### config.mk
export PLATFORM = asap7
export DESIGN_NAME = bsg_nonsynth_dramsim3_ch_req_queue
export DESIGN_NICKNAME = d
export VERILOG_FILES = /design/src/rtl/bsg_nonsynth_dramsim3_ch_req_queue.sv
export SDC_FILE = /design/constraint.sdc
export NUM_CORES = 1
export LEC_CHECK = 0
export BUFFER_PORTS_ARGS = -buffer_cell BUFx2_ASAP7_75t_R
export CAP_MARGIN = 20
export CORE_ASPECT_RATIO = 1.25
export CORE_MARGIN = 2
export CORE_UTILIZATION = 45
export CORNER = BC
export CTS_BUF_LIST = BUFx16f_ASAP7_75t_R
export CTS_CLUSTER_SIZE = 30
export DETAILED_ROUTE_END_ITERATION = 8
export PLACE_DENSITY_LB_ADDON = 0.2
export SLEW_MARGIN = 15
export SYNTH_ARGS = -nofsm -noshare
export SYNTH_HDL_FRONTEND = slang
export SYNTH_SLANG_ARGS = --single-unit
### constraint.sdc
# times in ps, capacitances in fF
create_clock -name clk_i -period 368 [get_ports clk_i]
set_input_delay 18.4 -clock clk_i [delete_from_list [all_inputs] [get_ports clk_i]]
set_output_delay 18.4 -clock clk_i [all_outputs]
set_load 3 [all_outputs]
### src/rtl/bsg_nonsynth_dramsim3_ch_req_queue.sv
// Per-channel in-order request FIFO ahead of the DRAMSim3 address mapper.
// Head issue is gated by a read-credit counter that read completions return.
module bsg_nonsynth_dramsim3_ch_req_queue #(
  parameter int unsigned channel_addr_width_p = 32,
  parameter int unsigned data_width_p         = 64,
  parameter int unsigned els_p                = 4,
  parameter int unsigned max_reads_p          = 8,
  localparam int unsigned lg_els_lp            = $clog2(els_p + 1),
  localparam int unsigned lg_reads_lp          = $clog2(max_reads_p + 1),
  localparam int unsigned mask_width_lp        = data_width_p >> 3,
  localparam int unsigned byte_offset_width_lp = (mask_width_lp > 1) ? $clog2(mask_width_lp) : 1,
  localparam int unsigned ptr_width_lp         = $clog2(els_p)
) (
  input  logic                            clk_i,
  input  logic                            reset_i,
  input  logic                            v_i,
  input  logic                            write_not_read_i,
  input  logic [channel_addr_width_p-1:0] ch_addr_i,
  input  logic [data_width_p-1:0]         data_i,
  input  logic [mask_width_lp-1:0]        mask_i,
  output logic                            ready_o,
  output logic                            mem_v_o,
  output logic                            mem_write_not_read_o,
  output logic [channel_addr_width_p-1:0] mem_ch_addr_o,
  output logic [data_width_p-1:0]         mem_data_o,
  output logic [mask_width_lp-1:0]        mem_mask_o,
  input  logic                            mem_yumi_i,
  input  logic                            read_done_i,
  output logic [lg_els_lp-1:0]            count_o,
  output logic [lg_reads_lp-1:0]          reads_outstanding_o,
  output logic                            err_underflow_o
);

  localparam logic [channel_addr_width_p-1:0] addr_keep_lp =
    ~channel_addr_width_p'((64'd1 << byte_offset_width_lp) - 64'd1);

  logic                            r_wnr  [els_p];
  logic [channel_addr_width_p-1:0] r_addr [els_p];
  logic [data_width_p-1:0]         r_data [els_p];
  logic [mask_width_lp-1:0]        r_mask [els_p];

  logic [ptr_width_lp-1:0] r_wptr, r_rptr;
  logic [lg_els_lp-1:0]    r_count;
  logic [lg_reads_lp-1:0]  r_reads;
  logic                    r_err;
  logic                    r_rst;

  logic w_rst, w_enq, w_deq, w_rpop, w_done, w_head_ok;
  logic [ptr_width_lp-1:0] w_wptr_nxt, w_rptr_nxt;

  // Reset asserts immediately and releases on the first clock edge after reset_i falls.
  always_ff @(posedge clk_i or posedge reset_i) begin
    if (reset_i) r_rst <= 1'b1;
    else         r_rst <= 1'b0;
  end

  assign w_rst     = reset_i | r_rst;
  assign w_head_ok = r_wnr[r_rptr] | (r_reads < lg_reads_lp'(max_reads_p));

  assign ready_o  = ~w_rst & (r_count < lg_els_lp'(els_p));
  assign mem_v_o  = ~w_rst & (r_count != '0) & w_head_ok;

  assign mem_write_not_read_o = r_wnr[r_rptr];
  assign mem_ch_addr_o        = r_addr[r_rptr];
  assign mem_data_o           = r_data[r_rptr];
  assign mem_mask_o           = r_mask[r_rptr];

  assign w_enq  = v_i & ready_o;
  assign w_deq  = mem_v_o & mem_yumi_i;
  assign w_rpop = w_deq & ~r_wnr[r_rptr];
  assign w_done = read_done_i & ~w_rst;

  assign w_wptr_nxt = (r_wptr == ptr_width_lp'(els_p - 1)) ? '0 : r_wptr + ptr_width_lp'(1);
  assign w_rptr_nxt = (r_rptr == ptr_width_lp'(els_p - 1)) ? '0 : r_rptr + ptr_width_lp'(1);

  // Entry storage; read entries carry a zero mask so the mapper never sees stray byte enables.
  always_ff @(posedge clk_i) begin
    if (w_enq) begin
      r_wnr[r_wptr]  <= write_not_read_i;
      r_addr[r_wptr] <= ch_addr_i & addr_keep_lp;
      r_data[r_wptr] <= data_i;
      r_mask[r_wptr] <= write_not_read_i ? mask_i : '0;
    end
  end

  always_ff @(posedge clk_i or posedge reset_i) begin
    if (reset_i) begin
      r_wptr  <= '0;
      r_rptr  <= '0;
      r_count <= '0;
    end else begin
      if (w_enq) r_wptr <= w_wptr_nxt;
      if (w_deq) r_rptr <= w_rptr_nxt;
      case ({w_enq, w_deq})
        2'b10:   r_count <= r_count + lg_els_lp'(1);
        2'b01:   r_count <= r_count - lg_els_lp'(1);
        default: r_count <= r_count;
      endcase
    end
  end

  // Read credits: a pop and a completion in the same cycle cancel out.
  always_ff @(posedge clk_i or posedge reset_i) begin
    if (reset_i) begin
      r_reads <= '0;
      r_err   <= 1'b0;
    end else if (w_rpop & ~w_done) begin
      r_reads <= r_reads + lg_reads_lp'(1);
    end else if (w_done & ~w_rpop) begin
      if (r_reads == '0) r_err   <= 1'b1;
      else               r_reads <= r_reads - lg_reads_lp'(1);
    end
  end

  assign count_o             = r_count;
  assign reads_outstanding_o = r_reads;
  assign err_underflow_o     = r_err;

endmodule

* Yosys cells after proc, flatten, opt, wreduce, memory -nomap -nowiden
Memory sizes are Yosys's and may differ from the RTL's. Cells that the tools add are included.
Cells by class: add/subtract/negate cells 6, order comparisons 2, equal/unequal tests 5, muxes and demuxes 9, bitwise operators 16, reductions and logical operators 6
Operators with widths (number):
- 4-bit 2-to-1 mux | 3
- 1-bit bitwise AND | 9
- 8-bit 2-to-1 mux | 1
- 2-bit equality test, second input constant | 3
- 3-bit one-hot mux with 2 select lines | 1
- 1-bit NOT | 5
- 2-bit by 1-bit adder with 2-bit output, second input constant | 2
- 4-bit by 1-bit adder with 4-bit output, second input constant | 1
- 4-bit zero test | 1
- 4-bit less-than comparator, second input constant | 1
- 2-bit 2-to-1 mux | 2
- 2-bit nonzero test | 2
- 4-bit by 1-bit subtractor with 4-bit output, second input constant | 1
- 3-bit by 1-bit adder with 3-bit output, second input constant | 1
- 3-bit less-than comparator, second input constant | 1
- 3-bit AND reduction | 1
- 3-bit nonzero test | 1
- 3-bit by 1-bit subtractor with 3-bit output, second input constant | 1
- 2-bit by 1-bit equality test with 1-bit output, second input constant | 1
- 1-bit 2-to-1 mux | 2
- 2-bit != test, second input constant | 1
- 1-bit OR | 2
- 2-bit AND reduction | 1
Storage, ports and cells: flip-flop bits (word level) 13, memory bits (writable) 408, input bits 110, output and inout port bits 115, word-level logic and storage cells 54, memories 4
Memories:
- r_data | depth 4, bits a word 64, read ports 1, clocked after Yosys merged registers in 0, write ports 1, RTL line 39 | logic [data_width_p-1:0] r_data [els_p];
- r_addr | depth 4, bits a word 29, read ports 1, clocked after Yosys merged registers in 0, write ports 1, RTL line 38 | logic [channel_addr_width_p-1:0] r_addr [els_p];
- r_mask | depth 4, bits a word 8, read ports 1, clocked after Yosys merged registers in 0, write ports 1, RTL line 40 | logic [mask_width_lp-1:0] r_mask [els_p];
- r_wnr | depth 4, bits a word 1, read ports 1, clocked after Yosys merged registers in 0, write ports 1, RTL line 37 | logic r_wnr [els_p];

* Logic depth before layout (Yosys ltp)
Gate-level depths: netlist of run 1.
depth after elaboration 10, gate-level depth with buffers 9, depth with buffers taken out 6

* Least setup slack after synthesis of run 1
Ideal clock, no wire load.
path type register to register, from register r_rptr[0], to register r_reads[2] (netlist: reads_outstanding_o[2]), setup time 15.5 ps, arrival time 183.4 ps, required time 352.5 ps, slack 169.2 ps, cell stages (with the launch flop) 8, buffers on the path 1, period minus slack after synthesis 198.8 ps, path through DFFASRHQNx1 BUFx3 AND2x2 AO211x2 AO31x2 OA211x2 AO22x1 XNOR2x1
Between the ends: word-level cells in the longest chain between the ends 9, elaborated cells on any way between the ends 13, classes of those cells 1 x eq/ne; 1 x mux; 8 x bitwise; 2 x reduce/logical; 1 x memory
RTL lines:
- start, declared | RTL line 42 | logic [ptr_width_lp-1:0] r_wptr, r_rptr;
- start signal, assigned | RTL line 93 | if (w_deq) r_rptr <= w_rptr_nxt;
- memory read 4 x 1 bit *
- 1-bit OR | RTL line 58 | assign w_head_ok = r_wnr[r_rptr] | (r_reads < lg_reads_lp'(max_reads_p));
- 1-bit bitwise AND | RTL line 61 | assign mem_v_o = ~w_rst & (r_count != '0) & w_head_ok;
- 1-bit bitwise AND | RTL line 69 | assign w_deq = mem_v_o & mem_yumi_i;
- 1-bit bitwise AND * | RTL line 70 | assign w_rpop = w_deq & ~r_wnr[r_rptr];
- 1-bit NOT | RTL line 109 | end else if (w_done & ~w_rpop) begin
- 1-bit bitwise AND | RTL line 109
- 2-bit nonzero test (no source line)
- 2-bit AND reduction (no source line)
- end signal, assigned | RTL line 108 | r_reads <= r_reads + lg_reads_lp'(1);
- end signal, assigned | RTL line 111 | else r_reads <= r_reads - lg_reads_lp'(1);
- end, declared | RTL line 44 | logic [lg_reads_lp-1:0] r_reads;
Mark *: on every way between the ends. The rest lies on a longest branch, timed or not. A chain may end at the register's enable or synchronous reset.

* Final worst setup path of run 1
from register r_rptr[0], to output mem_data_o[41]
Between the ends: word-level cells in the longest chain between the ends 1
RTL lines:
- memory read 4 x 64 bit
- end, declared | RTL line 25 | output logic [data_width_p-1:0] mem_data_o,
Every way passes these cells.

==> run_results.csv, run 1 <==
group,metric,value,unit
cts,clk_latency,61,ps
timing,hold_violations,0,
timing,fmax,2.85,GHz
floorplan,chipWidth,26.2,µm
cts,postCtsSetupRepairBufs,0,
floorplan,start_util,45.5,%
final_layout,drive_gt1_share,35.5,%
route,drt_wl_total,5880,µm
final_layout,syn_to_final_growth,17.0,%
cts,clock-sinks,421,
pwr,p_int,4.78,mW
timing,setup_ws,16.7,ps
synth,synth_most_common_cell,"AO21x1",
placement,portBuffers,218,
floorplan,row_count,102,
cts,path_clk_slew,14,ps
pwr,finalPower,7.33,mW
placement,placed_area,286,µm²
pwr,power.leakage,207,nW
setup_path,crit_type,"reg2out",
setup_path,crit_path_end_kind,"primary output",
final_layout,diodes,0,
synth,ys_seq_area_share,44.8,%
synth,yosys-top-cells-area,"DFFHQNx1 (43%), AO21x1 (16%), NOR2x1 (13%)",
pwr,p_per_area,22700,nW/µm²
floorplan,io_pins,225,
timing,slew_headroom,28.1,%
floorplan,dieHeight,31.7,µm
floorplan,core,608,µm²
placement,place.gp.congestion,0.542,
synth,yosysUniqueCellTypes,35,
route,wl_per_cell,2.07,µm
timing,fin_worst_skew,8.25,ps
global_route,grtUsageTotal,8.29,%
route,drt_iter0_markers,338,
global_route,grt_use_m4,2.04,%
placement,preCtsSetupSlack,107,ps
global_route,busiest_layer,"M2",
global_route,grt-ovfl-total,0,
timing,rsz0062_at_grt,"no",
timing,drv_slew,0,
job,maxCapViolations,0,
pwr,power.switching,2.55,mW
pwr,combPwrFrac,46.3,%
pwr,ir_drop,10.7,mV
global_route,grt_pass1_vias,18500,
global_route,m2_usage,18.4,%
route,drt_drc_violations_left,0,
synth,synth_top_area_share,43.0,%
synth,synth_area_per_cell,0.133,µm²
timing,post-route-period-util,95.5,%
synth,yosys_warnings,1,
setup_path,critPathArrivalTime,333,ps
placement,dp_hpwl,3670,µm
route,vias,19300,
cts,cts_made_buffers,22,
timing,period_needed,351,ps
cts,clockBufferDepth,3,
run_status,outcome,"complete, no violations",
final_layout,fin_area,323,µm²
timing,finalSetupTns,0,ps
synth,ys_seq_elements,421,
global_route,grt_pass1_wl,9230,µm
global_route,grtUsagem3,18.0,%
synth,synth_common_cells,"AO21x1 (511), NOR2x1 (411), DFFHQNx1 (408), INVx1 (116), NAND2x1 (104)",
setup_path,cp_max_fo,55,
synth,synth_async_sr_flop_share,3.09,%
synth,yosysTopAreaCell,"DFFHQNx1",
pwr,seqPwrFrac,36.7,%
synth,ys.flop_type,"DFFHQNx1",
floorplan,die_area,830,µm²
cts,tritoncts,"done",
worst_hold_path,min_path_type,"in2reg",
setup_path,critPathRequiredTime,350,ps
timing,setup_viol,0,
final_layout,nNetsFinal,2729,
synth,netlist_area,277,µm²
cts,root_buffer,"BUFx16f",
pwr,power_frac_clock,17.1,%
route,ant_nets,0,
route,vias_per_cell,6.78,
pwr,p_sw_share,34.8,%
cts,cts.htree.levels,1,
synth,synthCells,2087,
route,firstDrtPassIters,4,
setup_path,worstSetupStartpointType,"flop",
global_route,grt_max_degree,104,
timing,worstMarginPinSlew,230,ps
-- metrics by stage --
stage	utilization [%]	hold WS, ps	std cells
4_1_cts	53.2	0.785	2839
6_report	53.2	3.87	2839
3_3_place_gp	47.0	30.6	2406
5_1_grt	53.2	1.91	2839
2_1_floorplan	-	15.1	2102
3_5_place_dp	47.0	30.5	2406
-- sequential cells by signal, indices dropped and copies added, names as in the netlist --
| register | count |
|---|---|
| r_data | 256 |
| err_underflow_o | 1 |
| r_addr | 116 |
| count_o | 3 |
| reads_outstanding_o | 4 |
| r_wptr | 2 |
| r_wnr | 4 |
| r_rst | 1 |
| r_rptr | 2 |
| r_mask | 32 |
-- logic make-up (layout without fill, tap and decap cells) --
kind of cell / count (synthesis) / after routing / synth area share (%)
and+or+nand+nor: 650 / 650 / 20.7
other: 2 / 17 / 0.0316
DFF: 421 / 421 / 44.8
AOI/OAI and AO/OA: 724 / 724 / 25.3
buffers and inverters: 281 / 814 / 8.64
xor gates and xnor gates: 9 / 9 / 0.527
-- per-layer routing --
layer / wire (µm) / share of wire [%]
M7: 0 / 0
M6: 0 / 0
M5: 180 / 3.1
M4: 466 / 7.9
M3: 2940 / 50
M2: 2290 / 39
-- what timing repair did --
item / CTS / global route
endpoints found under the hold margin: 424 / 0
hold buffers: 393 / 0
gates resized for setup: 0 / 0
-- power by group through the flow --
stage | logic, mW | clock network (mW) | registers (mW)
6_report | 3.39 | 1.25 | 2.69
5_1_grt | 3.56 | 1.32 | 2.71
4_1_cts | 3.41 | 1.27 | 2.69
3_5_place_dp | 3.24 | 0 | 2.75
3_3_place_gp | 3.23 | 0 | 2.75
2_1_floorplan | 2.64 | 0 | 2.72
-- path summary, 6_finish.rpt --
check	end	cells after the start	from	slack, ps
setup / recovery	mem_data_o[41]	5	r_rptr[0]$_DFFE_PP0P_	17
max in group asynchronous	r_rst$_DFF_PP1_	5	reset_i	331
hold / removal	r_mask[0][6]$_DFFE_PP_	4	mask_i[6]	4
setup reg to reg	r_data[2][53]$_DFFE_PP_	7	count_o[2]$_DFFE_PP0P_	82
min in group asynchronous	count_o[2]$_DFFE_PP0P_	5	reset_i	6
hold reg to reg	reads_outstanding_o[3]$_DFFE_PP0P_	1	reads_outstanding_o[3]$_DFFE_PP0P_	43
-- layout make-up --
type | instances | area (µm²)
Sequential cell | 421 | 124
Clock buffer | 25 | 8.02
Tap cell | 204 | 5.95
Inverter | 118 | 5.25
Clock inverter | 15 | 0.933
Fill cell | 3177 | 285
Tie cell | 17 | 0.744
Multi-Input combinational cell | 1383 | 129
Timing Repair Buffer | 656 | 49.5
-- cell usage in the layout, fill, tap and decap left out, drive strengths merged --
cell / synthesis / layout
AO211: 2 / 2
NOR2: 411 / 411
OR4: 1 / 1
AOI221: 1 / 1
AOI22: 1 / 1
AND3: 9 / 9
NAND2: 104 / 104
AO221: 1 / 1
OR3: 3 / 3
TIELO: 1 / 4
DFFHQN: 408 / 408
OA211: 102 / 102
INV: 118 / 133
AO21: 511 / 511
OA21: 1 / 1
OR2: 103 / 103
AND2: 16 / 16
NOR3: 1 / 1
OAI21: 103 / 103
AND4: 2 / 2
DFFASRHQN: 13 / 13
XNOR2: 9 / 9
BUF: 163 / 681
AO22: 1 / 1
TIEHI: 1 / 13
AO31: 1 / 1
-- critical path: stages (launching register included) --
cell and delay (ps):
DFFASRHQNx1 70, INVx4 30, BUFx6f 31, OAI21x1 32
AO21x1 19, BUFx2 18
(Power assumes the default switching activity.)
==> run 2, diff against run 1 <==
Settings changed: CTS_BUF_LIST BUFx16f_ASAP7_75t_R to BUFx4_ASAP7_75t_R BUFx8_ASAP7_75t_R BUFx16f_ASAP7_75t_R.
==> run 2 against run 1 <==
Against the previous run: cell count up 3.7%; die area is the same; sequential cell count unchanged; sequential share of layout area down 0.89 points; design area is 2.4% higher.
==> run_results.csv, run 2 (synthesized netlist as in run 1, its figures left out) <==
group,metric,value,unit
placement,place.gp.congestion,0.542,
final_layout,seq_area,124,µm²
timing,hold_violations,0,
timing,setup_viol,0,
setup_path,crit_path_end_kind,"primary output",
worst_hold_path,holdCritStartpoint,"mask_i[4]",
cts,cts_made_buffers,22,
timing,post-route-period-util,94.7,%
global_route,grt_pass1_vias,19000,
setup_path,slowest_delay,70,ps
final_layout,top_register,"r_data",
placement,dp_hpwl,3670,µm
setup_path,crit_chain,"BUFx3 -> BUFx6f -> OR2x2 -> OAI21x1 -> AO21x1 -> BUFx2",
final_layout,syn_to_final_growth,19.7,%
setup_path,critPathArrivalTime,330,ps
final_layout,largest_register_ffs,256,
timing,fin_worst_skew,7.93,ps
timing,setup_ws,19.6,ps
placement,placed_area,286,µm²
setup_path,crit_path_top_delay_cell,"DFFASRHQNx1",
floorplan,start_util,45.5,%
setup_path,worstSetupStartpointType,"flop",
worst_hold_path,min_path_type,"in2reg",
route,drt_wl_total,5960,µm
final_layout,stdcell_count,2945,
final_layout,fin_util,54.4,%
cts,cts_hold_buf,490,
job,maxCapViolations,0,
timing,worstMarginPinSlew,182,ps
floorplan,io_pins,225,
run_status,outcome,"complete, no violations",
final_layout,final_cell_mix,"BUFx2 (717), AO21x1 (511), NOR2x1 (411)",
final_layout,diodes,0,
route,wl_per_cell,2.03,µm
final_layout,fin_area,331,µm²
final_layout,final_common_cell,"BUFx2",
final_layout,multi_input_area,129,µm²
timing,rsz0062_at_grt,"no",
timing,drv_slew,0,
placement,portBuffers,218,
route,vias,19800,
floorplan,dieHeight,31.7,µm
cts,cts.htree.levels,1,
timing,fmax,2.87,GHz
global_route,grt_max_degree,104,
final_layout,nNetsFinal,2835,
final_layout,fillers,3136,
route,firstDrtPassIters,4,
pwr,finalPower,7.35,mW
timing,period_needed,348,ps
cts,postCtsSetupRepairBufs,0,
setup_path,worstSetupStartpoint,"r_rptr[0]$_DFFE_PP0P_",
pwr,ir_drop,10.8,mV
route,ant_nets,0,
timing,timing.hold.ws,4.04,ps
setup_path,path_buf_inv,3,
setup_path,crit_type,"reg2out",
route,vias_per_cell,6.71,
pwr,p_per_area,22200,nW/µm²
setup_path,path_delay_family,"buffers and inverters",
final_layout,drive_gt1_share,38.1,%
final_layout,top_regs,"r_data: 256 flops, r_addr: 116 flops, r_mask: 32 flops",
cts,clockBufferDepth,3,
cts,tritoncts,"done",
cts,path_clk_slew,16,ps
floorplan,core,608,µm²
pwr,power.leakage,211,nW
setup_path,cp_max_fo,52,
cts,cts.repair.resized,0,
global_route,grtUsageTotal,8.38,%
route,drt_drc_violations_left,0,
setup_path,path_depth,6,
timing,finalSetupTns,0,ps
global_route,grt-ovfl-total,0,
setup_path,critPathRequiredTime,350,ps
worst_hold_path,hold_path_depth,5,
cts,clk_latency,71,ps
floorplan,chipWidth,26.2,µm
cts,clock-sinks,421,
cts,root_buffer,"BUFx8",
floorplan,die_area,830,µm²
setup_path,rr_worst_depth,7,
placement,preCtsSetupSlack,107,ps
floorplan,row_count,102,
global_route,grt_pass1_wl,9370,µm
placement,place_inst,2406,
timing,slew_headroom,43.3,%
setup_path,worstReg2RegStart,"count_o[2]$_DFFE_PP0P_",
route,drt_iter0_markers,317,
## run 2: cell type report
class                      count  area share, %
sequential                   421           37.4
clock buffer                  29           2.48
multi-input combinational   1383           39.0
tap                          204           1.80
inverter                     118           1.59
tie                           17          0.225
timing repair buffer         762           17.3
clock inverter                11          0.216
## run 2: path summary, 6_finish.rpt
path,slack [ps],endpoint
max,20,mem_data_o[52]
min,4,r_mask[1][4]$_DFFE_PP_
max reg2reg,82,r_data[2][53]$_DFFE_PP_
min reg2reg,43,reads_outstanding_o[3]$_DFFE_PP0P_
max in group asynchronous,328,r_rst$_DFF_PP1_
min in group asynchronous,8,count_o[1]$_DFFE_PP0P_
## run 2: worst min-delay path, stage by stage
cell    delay, ps
BUFx2          10
BUFx2          13
BUFx2          13
AND2x2         16
AO21x1         14
## run 2: routing by layer
metal  up-vias  track usage (%)  routed length [µm]
M7           -                0                   0
M6           0                0                   0
M5           0             1.66                 181
M4         160             1.96                 445
M3         811             18.3                3000
M2       10700             18.5                2340
M1        8103                -                   -
## run 2: power breakdown
group          switching (mW)  leakage [nW]  internal [mW]
combinational            1.65           149           1.76
clock                   0.610          8.61          0.638
sequential              0.285          53.4           2.40
==> run 3, diff against run 2 <==
Settings changed: ABC_AREA from default to 1.
==> run 3 against run 2 <==
Against the previous run: via count down 0.16%; register-to-register slack better by 24 ps; clock skew down 1.9 ps; first-iteration DRC count up 34%; sequential power up 51%; core utilization up 1.4 points; count of clock-buffer cells in the layout up 2.
==> run_results.csv, run 3 <==
group,metric,value,unit
run_status,outcome,"complete, no violations",
route,firstDrtPassIters,4,
floorplan,core,576,µm²
synth,synth_async_sr_flop_share,3.09,%
setup_path,ff2ff_setup_slack,105,ps
timing,rsz0062_at_grt,"yes",
cts,tritoncts,"done",
final_layout,fillers,2940,
global_route,grt_pass1_wl,9340,µm
worst_hold_path,holdCritStartpoint,"mask_i[0]",
final_layout,final_cell_mix,"AO21x1 (812), BUFx2 (722), DFFHQNx1 (408)",
route,drt_drc_violations_left,0,
timing,hold_violations,0,
final_layout,largest_register_ffs,256,
setup_path,cp_max_fo,102,
global_route,grt_max_degree,103,
placement,placed_area,277,µm²
setup_path,worstSetupStartpointType,"flop",
placement,portBuffers,218,
placement,place_inst,2334,
timing,post-route-period-util,98.5,%
final_layout,diodes,0,
floorplan,start_util,45.6,%
route,vias_per_cell,6.86,
synth,synth_common_cells,"AO21x1 (812), DFFHQNx1 (408), NOR2x1 (382), BUFx2 (135), NAND2x1 (106)",
timing,slew_headroom,30.2,%
pwr,p_per_area,31700,nW/µm²
final_layout,final_common_cell,"AO21x1",
route,drt_wl_total,5980,µm
cts,clockBufferDepth,3,
cts,postCtsSetupRepairBufs,0,
placement,place.gp.congestion,0.536,
synth,yosys_warnings,1,
synth,ys.flop_type,"DFFHQNx1",
placement,preCtsSetupSlack,102,ps
synth,synth_top_area_share,45.3,%
cts,root_buffer,"BUFx8",
timing,setup_viol,0,
setup_path,rr_worst_depth,10,
worst_hold_path,holdPathEnd,"r_mask[0][0]$_DFFE_PP_",
setup_path,crit_type,"reg2out",
synth,synth_fa_ha_area_share,0.0500,%
cts,cts_made_buffers,22,
worst_hold_path,hold_path_depth,5,
synth,yosysUniqueCellTypes,34,
final_layout,top_regs,"r_data: 256 flops, r_addr: 116 flops, r_mask: 32 flops",
synth,yosys-top-cells-area,"DFFHQNx1 (45%), AO21x1 (27%), NOR2x1 (13%)",
timing,fmax,2.76,GHz
cts,clk_latency,70,ps
route,vias,19700,
synth,synth_most_common_cell,"AO21x1",
route,ant_nets,0,
timing,drv_slew,0,
floorplan,io_pins,225,
synth,synth_comb_area_leader,"compound AO/OA/AOI/OAI gates",
timing,finalSetupTns,0,ps
timing,worstMarginPinSlew,223,ps
timing,setup_ws,5.66,ps
final_layout,syn_to_final_growth,22.5,%
final_layout,stdcell_count,2876,
floorplan,chipWidth,25.6,µm
setup_path,worstReg2RegStart,"r_rptr[0]$_DFFE_PP0P_",
setup_path,crit_path_end_kind,"primary output",
floorplan,die_area,794,µm²
worst_hold_path,min_path_type,"in2reg",
synth,synthCells,2030,
placement,dp_hpwl,3550,µm
synth,synth_compound_area_share,28.0,%
synth,yosysTopAreaCell,"DFFHQNx1",
floorplan,row_count,99,
final_layout,fin_area,322,µm²
synth,netlist_area,263,µm²
setup_path,critPathArrivalTime,344,ps
global_route,grt_pass1_vias,18800,
synth,ys_seq_area_share,47.2,%
timing,timing.hold.ws,1.57,ps
cts,cts.htree.levels,1,
pwr,power.leakage,184,nW
job,maxCapViolations,0,
cts,clock-sinks,421,
cts,path_clk_slew,14,ps
timing,fin_worst_skew,6.08,ps
synth,synthSimpleGateAreaFrac,18.4,%
global_route,grt-ovfl-total,0,
final_layout,nNetsFinal,2774,
global_route,grtUsageTotal,8.72,%
final_layout,top_register,"r_data",
setup_path,reg2reg_to,"reads_outstanding_o[3]$_DFFE_PP0P_",
pwr,ir_drop,12.7,mV
synth,synth_area_per_cell,0.129,µm²
floorplan,dieHeight,31.0,µm
setup_path,critPathRequiredTime,350,ps
final_layout,drive_gt1_share,31.1,%
timing,period_needed,362,ps
route,drt_iter0_markers,424,
synth,synth_xor_area_share,0.433,%
synth,ys_seq_elements,421,
route,wl_per_cell,2.08,µm
-- run 3: how the worst max path moves through the flow --
stage	from	endpoint	slack [ps]
floorplan	r_rptr[1]$_DFFE_PP0P_	reads_outstanding_o[3]$_DFFE_PP0P_	145
global placement	r_rptr[0]$_DFFE_PP0P_	mem_data_o[51]	105
detailed placement	r_rptr[0]$_DFFE_PP0P_	mem_data_o[51]	102
global route	r_rptr[0]$_DFFE_PP0P_	mem_data_o[55]	-1
CTS	r_rptr[0]$_DFFE_PP0P_	mem_data_o[51]	21
finish	r_rptr[0]$_DFFE_PP0P_	mem_data_o[48]	6
-- run 3: layout make-up --
type	count	area [µm²]	share of cell area, %
Clock buffer	31	7.83	2.43
Clock inverter	7	0.496	0.154
Inverter	57	2.71	0.843
Multi-Input combinational cell	1386	124	38.4
Sequential cell	421	124	38.5
Tap cell	198	5.77	1.79
Tie cell	17	0.744	0.231
Timing Repair Buffer	759	56.6	17.6
-- run 3: cell families after synthesis --
family	Yosys count
compound gates	834
simple gates	544
flops	421
buf+inv	221
xor+xnor	7
other cells	2
fa+ha+maj	1
-- run 3: routing by layer --
| metal | share of wire (%) | global-route usage, % | wire length (µm) | vias to the layer above |
|---|---|---|---|---|
| M4 | 8.3 | 2.14 | 497 | 141 |
| M1 | - | - | - | 8011 |
| M2 | 39 | 19.8 | 2320 | 10700 |
| M5 | 2.9 | 1.87 | 173 | 0 |
| M3 | 50 | 18.5 | 2990 | 907 |
| M6 | 0 | 0 | 0 | 0 |
| M7 | 0 | 0 | 0 | - |
-- run 3: report_power, final --
part	switching [mW]	internal, mW	total [mW]
logic	2.32	2.64	4.96
clock network	0.595	0.600	1.19
registers	0.645	3.40	4.05
total	3.56	6.64	10.2
-- run 3: through the flow --
step / power (mW) / util (%)
global route: 10.5 / 55.9
finish: 10.2 / 55.9
detailed placement: 8.74 / 48.0
floorplan: 7.87 / -
CTS: 10.2 / 55.5
global placement: 8.70 / 48.0
-- run 3: critical path, stage by stage (launching register included) --
cell	delay, ps
DFFASRHQNx1	55
BUFx6f	30
BUFx6f	31
AO21x1	42
AO21x1	19
NAND2x1	10
BUFx2	17
-- run 3: timing repair --
item	CTS	global route
gates resized for setup	0	0
endpoints found under the hold margin	431	35
endpoints found under the setup margin	0	11
hold buffers	476	28
